File: src/rtl/dma_pkg.sv
// Shared types and constants for the DMA byte-packer write path.
package dma_pkg;

    typedef enum logic [1:0] {
        IDLE  = 2'd0,
        RUN   = 2'd1,
        DRAIN = 2'd2,
        DONE  = 2'd3
    } wr_state_e;

    localparam int LEN_W          = 6;
    localparam int CNT_W          = LEN_W + 1;
    localparam int BYTES_PER_WORD = 4;

    // A programmed length of 0 stands for the full 64-word buffer.
    function automatic logic [CNT_W-1:0] decode_len(input logic [LEN_W-1:0] len);
        decode_len = (len == '0) ? CNT_W'(1 << LEN_W) : {1'b0, len};
    endfunction

endpackage

File: src/rtl/dma_byte_packer_writer_word_fifo.sv
// Small synchronous FIFO holding packed words until the memory port takes them.
module word_fifo #(
    parameter int WIDTH = 32,
    parameter int DEPTH = 4
) (
    input  logic             clk,
    input  logic             rst_n,
    input  logic             push,
    input  logic [WIDTH-1:0] push_data,
    input  logic             pop,
    output logic [WIDTH-1:0] pop_data,
    output logic             full,
    output logic             empty
);

    localparam int AW = $clog2(DEPTH);

    logic [WIDTH-1:0] mem [DEPTH];
    logic [AW:0]      wr_ptr;
    logic [AW:0]      rd_ptr;
    logic             do_push;
    logic             do_pop;

    // Extra pointer bit distinguishes full from empty when the indices match.
    assign empty    = (wr_ptr == rd_ptr);
    assign full     = (wr_ptr[AW] != rd_ptr[AW]) && (wr_ptr[AW-1:0] == rd_ptr[AW-1:0]);
    assign do_push  = push && !full;
    assign do_pop   = pop && !empty;
    assign pop_data = mem[rd_ptr[AW-1:0]];

    // Pointer update; reset flushes all stored words.
    always_ff @(posedge clk or negedge rst_n) begin
        if (!rst_n) begin
            wr_ptr <= '0;
            rd_ptr <= '0;
        end else begin
            if (do_push) wr_ptr <= wr_ptr + 1'b1;
            if (do_pop)  rd_ptr <= rd_ptr + 1'b1;
        end
    end

    // Storage array; contents are only meaningful behind the pointers.
    always_ff @(posedge clk) begin
        if (do_push) mem[wr_ptr[AW-1:0]] <= push_data;
    end

endmodule

File: src/rtl/dma_byte_packer_writer.sv
// Packs a byte stream little-endian into 32-bit words and writes them to
// consecutive word addresses starting at the latched base address.
module dma_byte_packer_writer
    import dma_pkg::*;
#(
    parameter int FIFO_DEPTH = 4,
    parameter int ADDR_W     = 32
) (
    input  logic              HCLK,
    input  logic              HRESETn,
    input  logic              i_start,
    input  logic [15:0]       i_RCC_DMA_ADDR_HIGH,
    input  logic [15:0]       i_RCC_DMA_ADDR_LOW,
    input  logic [LEN_W-1:0]  i_RCC_BUFFER_LENGTH,
    input  logic [7:0]        i_byte,
    input  logic              i_byte_valid,
    output logic              o_byte_ready,
    output logic [ADDR_W-1:0] mem_WRITE_addr,
    output logic              mem_write_flag,
    output logic [31:0]       HWDATA_toMem,
    input  logic              i_mem_ready,
    output logic              o_busy,
    output logic              o_done,
    output logic [CNT_W-1:0]  o_word_cnt
);

    wr_state_e          state;
    logic [CNT_W-1:0]   len_words;
    logic [CNT_W+1:0]   bytes_in;
    logic [CNT_W+1:0]   total_bytes;
    logic [1:0]         lane;
    logic [23:0]        pack;
    logic [ADDR_W-1:0]  base_addr;
    logic [31:0]        push_word;
    logic [31:0]        fifo_head;
    logic               fifo_full;
    logic               fifo_empty;
    logic               byte_acc;
    logic               word_push;
    logic               fifo_pop;

    assign total_bytes    = {len_words, 2'b00};
    assign o_byte_ready   = (state == RUN) && !fifo_full && (bytes_in < total_bytes);
    assign byte_acc       = i_byte_valid && o_byte_ready;
    assign word_push      = byte_acc && (lane == 2'(BYTES_PER_WORD - 1));
    assign push_word      = {i_byte, pack};
    assign fifo_pop       = !fifo_empty && i_mem_ready;

    // Write port presents the FIFO head; address/data gated to zero while idle.
    assign mem_write_flag = !fifo_empty;
    assign mem_WRITE_addr = fifo_empty ? '0 : base_addr + ADDR_W'({o_word_cnt, 2'b00});
    assign HWDATA_toMem   = fifo_empty ? '0 : fifo_head;

    word_fifo #(
        .WIDTH (32),
        .DEPTH (FIFO_DEPTH)
    ) u_fifo (
        .clk       (HCLK),
        .rst_n     (HRESETn),
        .push      (word_push),
        .push_data (push_word),
        .pop       (fifo_pop),
        .pop_data  (fifo_head),
        .full      (fifo_full),
        .empty     (fifo_empty)
    );

    // Transfer FSM with lane, byte and word counters and registered status outputs.
    always_ff @(posedge HCLK or negedge HRESETn) begin
        if (!HRESETn) begin
            state      <= IDLE;
            o_busy     <= 1'b0;
            o_done     <= 1'b0;
            len_words  <= '0;
            o_word_cnt <= '0;
            bytes_in   <= '0;
            lane       <= '0;
        end else begin
            o_done <= 1'b0;
            if (byte_acc) begin
                bytes_in <= bytes_in + 1'b1;
                lane     <= lane + 2'd1;
            end
            if (fifo_pop) o_word_cnt <= o_word_cnt + 1'b1;
            case (state)
                IDLE: begin
                    if (i_start) begin
                        state      <= RUN;
                        o_busy     <= 1'b1;
                        len_words  <= decode_len(i_RCC_BUFFER_LENGTH);
                        o_word_cnt <= '0;
                        bytes_in   <= '0;
                        lane       <= '0;
                    end
                end
                RUN: begin
                    if (bytes_in == total_bytes) state <= DRAIN;
                end
                DRAIN: begin
                    if (fifo_empty) begin
                        state  <= DONE;
                        o_busy <= 1'b0;
                        o_done <= 1'b1;
                    end
                end
                DONE: begin
                    state <= IDLE;
                end
                default: state <= IDLE;
            endcase
        end
    end

    // Base address captured at start; the two low bits are forced to word alignment.
    always_ff @(posedge HCLK) begin
        if (state == IDLE && i_start)
            base_addr <= ADDR_W'({i_RCC_DMA_ADDR_HIGH, i_RCC_DMA_ADDR_LOW} & 32'hFFFF_FFFC);
    end

    // Collect the first three bytes of a word; the fourth goes straight into the push.
    always_ff @(posedge HCLK) begin
        if (byte_acc) begin
            case (lane)
                2'd0:    pack[7:0]   <= i_byte;
                2'd1:    pack[15:8]  <= i_byte;
                2'd2:    pack[23:16] <= i_byte;
                default: pack        <= pack;
            endcase
        end
    end

endmodule

File: config.mk
export PLATFORM = asap7
export DESIGN_NAME = dma_byte_packer_writer
export DESIGN_NICKNAME = d
export VERILOG_FILES = /design/src/rtl/dma_pkg.sv /design/src/rtl/dma_byte_packer_writer_word_fifo.sv /design/src/rtl/dma_byte_packer_writer.sv
export SDC_FILE = /design/constraint.sdc
export NUM_CORES = 1
export LEC_CHECK = 0
export BUFFER_PORTS_ARGS = -buffer_cell BUFx2_ASAP7_75t_R
export CAP_MARGIN = 40
export CELL_PAD_IN_SITES_DETAIL_PLACEMENT = 1
export CELL_PAD_IN_SITES_GLOBAL_PLACEMENT = 1
export CORE_ASPECT_RATIO = 0.5
export CORE_MARGIN = 1
export CORE_UTILIZATION = 40
export CORNER = TC
export CTS_CLUSTER_DIAMETER = 15
export CTS_CLUSTER_SIZE = 24
export DETAILED_ROUTE_END_ITERATION = 10
export GPL_ROUTABILITY_DRIVEN = 0
export PLACE_DENSITY_LB_ADDON = 0.1
export RECOVER_POWER = 25
export SETUP_SLACK_MARGIN = 50.0
export SLEW_MARGIN = 10
export SYNTH_ARGS = -nofsm -noshare
export SYNTH_HDL_FRONTEND = slang
export SYNTH_SLANG_ARGS = --single-unit
File: constraint.sdc
# times in ps, capacitances in fF
create_clock -name HCLK -period 460 [get_ports HCLK]
set_input_delay 23 -clock HCLK [delete_from_list [all_inputs] [get_ports HCLK]]
set_output_delay 23 -clock HCLK [all_outputs]
set_load 1 [all_outputs]
==> qor.log, run 1 <==
[run_status] status completed
[synthesis] share of synthesized area occupied by flip-flops and latches 0.407
[timing] worst hold slack across all endpoints 1.94 ps
[synthesis] Cell Area, Synth 163 um^2
[floorplan] initial standard-cell utilization of the core 0.408
[layout] layout cell share with drive strength beyond 1 0.388
[route] 1st-pass router iterations 4
[hold_path] classification of the worst-slack hold path input port to register
[layout] Final Util 0.477
[setup_path] endpoint kind of the worst setup timing path output port
[global_routing] vias in the first global route 11700
[route] routed length per placed instance 2.50 um
[timing] fin crit period 445 ps
[route] Total Routed Length 4100 um
[floorplan] core area 400 um^2
[setup_path] largest stage delay on the critical path 78 ps
[timing] actual slew at the worst max-slew pin 243 ps
[synthesis] synthesis-stage register bit count 217
[floorplan] Vert. Die Dim 16.3 um
[timing] worst clock skew on the final layout 7.51 ps
[timing] Setup Total Neg Slack 0 ps
[layout] Nets 1553
[layout] number of antenna repair diodes 0
[layout] FF+latch area 66.3 um^2
[cts] CTS buffer count 13
[setup_path] buffers plus inverters on the worst setup path 3
[cts] Skew-Pair Late Insertion Delay 83 ps
[cts] CTS H-tree depth 1
[timing] Highest Clock Rate 2.25 GHz
[setup_path] worst path cell trace BUFx12, BUFx24, OA211x2, OA21x2, BUFx2
[setup_path] Critical Path AT 422 ps
[floorplan] area of the die 497 um^2
[timing] Max Slew Vio Count 0
[route] per-cell via count in the routed design 7.50
[power_and_ir_drop] leakage 159 nW
[cts] clock-pin slew on the worst setup and hold paths 20 ps
[global_routing] pin count of the biggest net entering global routing 131
[hold_path] source of the worst hold timing path i_byte[5]
[setup_path] data required time at the worst endpoint 437 ps
[floorplan] number of primary I/O pins 126
[timing] Slew HR 0.241
[global_routing] total track usage 0.0962
[cts] clock tree from TritonCTS built
[job] Max Cap Viol 0
[power_and_ir_drop] Max VDD drop 0.00454 V
[setup_path] critical path's slowest cell OA211x2_ASAP7_75t_R
[place] IO buf count 121
[synthesis] Synth Flop Type DFFHQNx1_ASAP7_75t_R
[route] via count 12300
[layout] count of filler cells inserted in the layout 2607
[route] violation count after the first detailed-route iteration 235
[timing] minimum setup slack in the final design 14.8 ps
[global_routing] final global-route overflow total 0
[cts] clock tree sinks 217
[timing] RSZ-0062 raised after global routing true
[route] Routed Antenna Nets 0
[setup_path] Crit. Startpoint u_fifo.rd_ptr[1]$_DFFE_PN0P_
[synthesis] post-synthesis instance total 1238
[place] pre-CTS worst setup slack 61.5 ps
[route] DRC 0
[synthesis] count of different cell masters after synthesis 44
[setup_path] Max Fanout on Critical Path 85
[global_routing] first-pass GRT wire length 6150 um
[timing] final-report hold violation count 0
[power_and_ir_drop] PwrDens 19300 mW/mm^2
[layout] area occupied by multi-input gates 84.3 um^2
[timing] setup-violating endpoint count in the final report 0
[setup_path] reg-to-reg critical path startpoint u_fifo.rd_ptr[1]$_DFFE_PN0P_
[cts] maximum count of clock buffers along a single path 3
[floorplan] Placement Rows 52
[setup_path] crit path kind register to output port
[layout] layout overhead on the synthesized area 16.9%
[setup_path] cell family with the largest share of critical-path delay compound AO/OA/AOI/OAI gates
[place] detailed placement HPWL 2450 um
[synthesis] proportion of synthesized flip-flops having asynchronous set or reset 0.161
[cts] master cell of the clock root buffer BUFx8_ASAP7_75t_R
[timing] Final period util 0.968
[setup_path] Critical Path Source Type register
[synthesis] Ys Warns 1
[floorplan] chip width 30.5 um
[synthesis] average footprint of a synthesized cell 0.132 um^2
## through the flow
stage,total power [mW],cell area [um^2],cells
floorplan,2.74,164,1273
global placement,3.08,172,1450
detailed placement,3.11,172,1450
CTS,3.61,188,1615
global route,3.82,190,1636
finish,3.68,190,1636
## placed cells by master, fill, tap and decap left out, drive strengths merged, types with 9 or more instances in the layout
cell and instances:
INV 117, NAND2 89, OAI21 13, OA21 64, DFFASRHQN 35, DFFHQN 182, NOR2 44, AND4 19
AND2 56, XNOR2 35, OR3 9, BUF 325, AOI21 109, AO21 112, TIEHI 35, OA211 65
AND3 138, XOR2 10
## worst paths after layout
kind                       slack [ps]  cells after the start                     endpoint
max                                15                      5              HWDATA_toMem[8]
min reg2reg                        52                      1  u_fifo.mem[2][10]$_DFFE_PP_
max in group asynchronous         407                      4        bytes_in[4]$_DFF_PN0_
min in group asynchronous          11                      4      o_word_cnt[0]$_DFF_PN0_
min                                 2                      4            pack[5]$_DFFE_PP_
max reg2reg                        60                      8   u_fifo.mem[2][3]$_DFFE_PP_
## logic make-up after synthesis
kind of cell / after synthesis / synth area share
AO/OA/AOI/OAI: 381 / 0.253
XOR/XNOR: 45 / 0.0444
adder cells (fa/ha/maj): 2 / 0.00206
buffers and inverters: 213 / 0.0791
flip-flops: 217 / 0.407
other: 2 / 0.000537
AND/OR/NAND/NOR: 378 / 0.214
## cell type report
type | instances | area share
clock buffer | 17 | 0.0211
sequential | 217 | 0.348
tie | 37 | 0.00850
clock inverter | 2 | 0.00306
multi-input combinational | 808 | 0.443
inverter | 115 | 0.0270
timing repair inverter | 1 | 0.000459
tap | 131 | 0.0201
timing repair buffer | 308 | 0.129
## flip-flops by register name, indices dropped and copies added (netlist names), 2 cells and up
register,count
base_addr,30
bytes_in,9
lane,2
len_words,7
o_word_cnt,7
pack,24
state,2
u_fifo.mem,128
u_fifo.rd_ptr,3
u_fifo.wr_ptr,3
## tightest hold or removal path: cells and delay by family
| family | cells | cell delay, ps |
|---|---|---|
| compound gates | 1 | 18 |
| buf+inv | 2 | 39 |
| simple gates | 1 | 19 |
## where the power goes
group / total [mW] / internal, mW / switching, mW
Sequential: 1.28 / 1.03 / 0.255
Combinational: 2.00 / 1.08 / 0.915
Clock: 0.392 / 0.187 / 0.205
## repair_timing
item                                    CTS  global route
cloned                                    1             4
setup buffers                            23            15
endpoints found under the setup margin   61            95
pin swaps                                16            34
gates resized for setup                  14            26
endpoints found under the hold margin   130             1
hold buffers                            122             1
## cells in the mapped netlist, types with 3 or more instances
| cell | number | area share |
|---|---|---|
| DFFHQNx1_ASAP7_75t_R | 182 | 0.33 |
| AND2x2_ASAP7_75t_R | 54 | 0.029 |
| OA21x2_ASAP7_75t_R | 64 | 0.040 |
| OAI22x1_ASAP7_75t_R | 4 | 0.0036 |
| OAI21x1_ASAP7_75t_R | 13 | 0.0093 |
| AND4x1_ASAP7_75t_R | 18 | 0.011 |
| XOR2x2_ASAP7_75t_R | 10 | 0.0098 |
| NOR2x1_ASAP7_75t_R | 44 | 0.024 |
| DFFASRHQNx1_ASAP7_75t_R | 35 | 0.081 |
| BUFx6f_ASAP7_75t_R | 4 | 0.0036 |
| NAND2x1_ASAP7_75t_R | 86 | 0.046 |
| OA211x2_ASAP7_75t_R | 65 | 0.047 |
| OR4x1_ASAP7_75t_R | 8 | 0.0050 |
| XNOR2x2_ASAP7_75t_R | 34 | 0.033 |
| BUFx2_ASAP7_75t_R | 69 | 0.031 |
| AO22x1_ASAP7_75t_R | 4 | 0.0032 |
| OR3x1_ASAP7_75t_R | 9 | 0.0048 |
| AO21x1_ASAP7_75t_R | 109 | 0.059 |
| AOI21x1_ASAP7_75t_R | 109 | 0.078 |
| AOI211x1_ASAP7_75t_R | 5 | 0.0054 |
| BUFx3_ASAP7_75t_R | 23 | 0.012 |
| OR2x2_ASAP7_75t_R | 3 | 0.0016 |
| NAND2x2_ASAP7_75t_R | 3 | 0.0027 |
| NOR3x1_ASAP7_75t_R | 4 | 0.0039 |
| AND3x1_ASAP7_75t_R | 138 | 0.074 |
| INVx1_ASAP7_75t_R | 115 | 0.031 |
| AND5x1_ASAP7_75t_R | 3 | 0.0021 |
## metal layers
layer,up-vias,global-route usage,wire (um),part of all wire
M3,523,0.212,2080,0.51
M5,0,0.0156,111,0.027
M1,4686,-,-,-
M6,0,0,0,0
M7,-,0,0,0
M4,112,0.0162,256,0.063
M2,6950,0.219,1650,0.40
No activity file was read; power rests on OpenSTA's default activity.
==> run 2, diff against run 1 <==
--- a/config.mk
+++ b/config.mk
@@ -5,6 +5,7 @@
 export SDC_FILE = /design/constraint.sdc
 export NUM_CORES = 1
 export LEC_CHECK = 0
+export ABC_AREA = 1
 export BUFFER_PORTS_ARGS = -buffer_cell BUFx2_ASAP7_75t_R
 export CAP_MARGIN = 40
 export CELL_PAD_IN_SITES_DETAIL_PLACEMENT = 1
==> qor.log, run 2 <==
[run_status] status complete, but fails checks
[run_status] violations in the final reports negative hold slack, max-slew violations
[hold_path] source of the worst hold timing path i_byte[6]
[floorplan] Vert. Die Dim 17.1 um
[floorplan] core area 449 um^2
[cts] clock tree from TritonCTS built
[floorplan] Placement Rows 55
[synthesis] Synth Flop Type DFFHQNx1_ASAP7_75t_R
[layout] Nets 1721
[setup_path] cell family with the largest share of critical-path delay simple AND/OR/NAND/NOR gates
[synthesis] top cells by instance count after synthesis INVx1_ASAP7_75t_R (228), DFFHQNx1_ASAP7_75t_R (182), OAI21x1_ASAP7_75t_R (134)
[layout] count of filler cells inserted in the layout 2960
[synthesis] proportion of synthesized flip-flops having asynchronous set or reset 0.161
[setup_path] flop2flop setup slack 67 ps
[route] DRC 0
[layout] layout overhead on the synthesized area 13.5%
[power_and_ir_drop] PwrDens 19000 mW/mm^2
[floorplan] chip width 32.3 um
[place] number of placed instances, taps included 1636
[timing] Max Slew Vio Count 82
[timing] Final period util 0.890
[route] sum of M3 wire segment lengths after detailed routing 2130 um
[setup_path] Critical Path Source Type register
[setup_path] number of cells on the critical path 10
[timing] Setup Total Neg Slack 0 ps
[setup_path] worst reg2reg endpoint u_fifo.mem[3][18]$_DFFE_PP_
[place] detailed placement HPWL 2680 um
[floorplan] area of the die 554 um^2
[layout] fin area 208 um^2
[cts] clock-pin slew on the worst setup and hold paths 21 ps
[power_and_ir_drop] Max VDD drop 0.00544 V
[route] routed length per placed instance 2.29 um
[timing] worst clock skew on the final layout 8.06 ps
[layout] max reg flops 128
[layout] number of antenna repair diodes 0
[setup_path] data required time at the worst endpoint 437 ps
[layout] Cell Count, Final, Fillers Out 1811
[cts] maximum count of clock buffers along a single path 3
[synthesis] count of different cell masters after synthesis 39
[synthesis] share of the synthesized area in the top cell type 0.289
[setup_path] Critical Path AT 387 ps
[layout] most common cell after layout, fill and taps aside BUFx2_ASAP7_75t_R
[route] detailed-routing wirelength on M2 1680 um
[timing] final-report hold violation count 3
[route] 1st-pass router iterations 3
[timing] Slew HR -0.186
[cts] master cell of the clock root buffer BUFx8_ASAP7_75t_R
[timing] worst hold slack across all endpoints -0.803 ps
[power_and_ir_drop] leakage 160 nW
[route] violation count after the first detailed-route iteration 136
[timing] RSZ-0062 raised after global routing true
[place] instance area at placement 191 um^2
[cts] Skew-Pair Late Insertion Delay 83 ps
[layout] layout cell share with drive strength beyond 1 0.335
[setup_path] Max Fanout on Critical Path 7
[setup_path] worst path cell trace INVx1, FAx1, INVx1, AO21x1, NAND2x2, NAND2x2, NAND2x1, NAND2x1, AND3x1, BUFx2
[route] via count 12700
[global_routing] vias in the first global route 12700
[timing] fin crit period 410 ps
[timing] Highest Clock Rate 2.44 GHz
[synthesis] area leader, netlist DFFHQNx1_ASAP7_75t_R
[synthesis] average footprint of a synthesized cell 0.130 um^2
[synthesis] synthesis-stage register bit count 217
[floorplan] initial standard-cell utilization of the core 0.409
[setup_path] critical path's slowest cell DFFASRHQNx1_ASAP7_75t_R
[synthesis] share of synthesized area occupied by flip-flops and latches 0.361
[route] top metal layer carrying routed signals M5
[hold_path] classification of the worst-slack hold path input port to register
[setup_path] crit path kind register to output port
[hold_path] hold-critical path endpoint pack[14]$_DFFE_PP_
[setup_path] R2R cell count 12
[setup_path] reg-to-reg critical path startpoint bytes_in[6]$_DFF_PN0_
[cts] clock tree sinks 217
[timing] actual slew at the worst max-slew pin 380 ps
[setup_path] largest stage delay on the critical path 65 ps
[global_routing] final global-route overflow total 0
[timing] setup-violating endpoint count in the final report 0
[global_routing] pin count of the biggest net entering global routing 82
[synthesis] Cell Area, Synth 184 um^2
[setup_path] Crit. Startpoint o_word_cnt[1]$_DFF_PN0_
[global_routing] first-pass GRT wire length 6520 um
[hold_path] Worst Hold Depth 4
[synthesis] synth top area cells DFFHQNx1_ASAP7_75t_R (29%), OAI21x1_ASAP7_75t_R (8.5%), DFFASRHQNx1_ASAP7_75t_R (7.2%)
[route] per-cell via count in the routed design 7.02
[place] IO buf count 121
[route] Routed Antenna Nets 0
[job] Max Cap Viol 0
[cts] CTS H-tree depth 1
[route] M4 routed WL 242 um
[floorplan] number of primary I/O pins 126
[synthesis] Ys Warns 1
[setup_path] endpoint kind of the worst setup timing path output port
[layout] commonest non-fill, non-tap cells in the layout BUFx2_ASAP7_75t_R (259), INVx1_ASAP7_75t_R (221), DFFHQNx1_ASAP7_75t_R (182)
[setup_path] buffers plus inverters on the worst setup path 3
[route] Total Routed Length 4150 um
[global_routing] total track usage 0.0906
[synthesis] post-synthesis instance total 1413
[cts] CTS buffer count 13
[synthesis] most used standard cell by instance count after synthesis INVx1_ASAP7_75t_R
run 2: cell types whose count changed in the layout (fill, tap and decap cells not counted), moves of 56 or more:
cell / change
NOR3x1_ASAP7_75t_R: +59
NOR2x1_ASAP7_75t_R: +64
AO21x1_ASAP7_75t_R: -56
OA211x2_ASAP7_75t_R: -65
AND3x1_ASAP7_75t_R: -104
INVx1_ASAP7_75t_R: +108
OAI21x1_ASAP7_75t_R: +121
run 2: power breakdown:
part           switching (mW)  leakage (nW)  internal [mW]  total (mW)
logic                    1.28           106           1.03        2.31
registers               0.204          47.7           1.05        1.25
clock network           0.207          6.72          0.187       0.395
run 2: metrics by stage:
stage               utilization  total power [mW]  setup slack, ps
finish                    0.464              3.96             50.4
global route              0.464              4.13             31.0
CTS                       0.462              3.97             51.4
detailed placement        0.426              3.48             64.0
global placement          0.426              3.45             61.4
floorplan                     -              3.08              131
run 2: repair_timing:
item,in CTS,in global routing
setup endpoints to repair,50,44
pin swaps,11,11
gates resized for setup,13,12
hold endpoints to repair,135,2
setup buffers,17,8
hold buffers,129,2
run 2: cell type report:
type                    count  area (um^2)  share of cell area
multi-input cells         866         98.0               0.470
well taps                 138         4.02              0.0193
repair buffers            303         23.4               0.112
inverters                 231         10.3              0.0493
clock inverters             2        0.583             0.00280
flip-flops and latches    217         66.3               0.318
tie cells                  37         1.62             0.00777
clock buffers              17         4.02              0.0193
run 2: kinds of logic after synthesis:
kind of cell / Yosys count / synth area share
AND/OR/NAND/NOR: 410 / 0.251
AO/OA/AOI/OAI: 434 / 0.261
adder cells (fa/ha/maj): 1 / 0.00111
other: 2 / 0.000477
XOR/XNOR: 21 / 0.0185
flip-flops: 217 / 0.361
buffers and inverters: 328 / 0.106
run 2: worst max path at each step:
stage	endpoint	slack (ps)
detailed placement	mem_WRITE_addr[7]	64
CTS	mem_WRITE_addr[15]	51
global placement	mem_WRITE_addr[7]	61
floorplan	u_fifo.mem[2][23]$_DFFE_PP_	131
finish	mem_WRITE_addr[15]	50
global route	mem_WRITE_addr[15]	31
run 2: routing by layer:
| layer | up-vias | global-route usage |
|---|---|---|
| M1 | 4976 | - |
| M2 | 7203 | 0.208 |
| M3 | 415 | 0.199 |
| M4 | 111 | 0.0158 |
| M5 | 0 | 0.0135 |
| M6 | 0 | 0 |
| M7 | - | 0 |
run 2: tightest hold or removal path: stages:
cell and delay (ps):
BUFx2_ASAP7_75t_R 15, BUFx2_ASAP7_75t_R 30, NAND2x1_ASAP7_75t_R 20, OAI21x1_ASAP7_75t_R 9
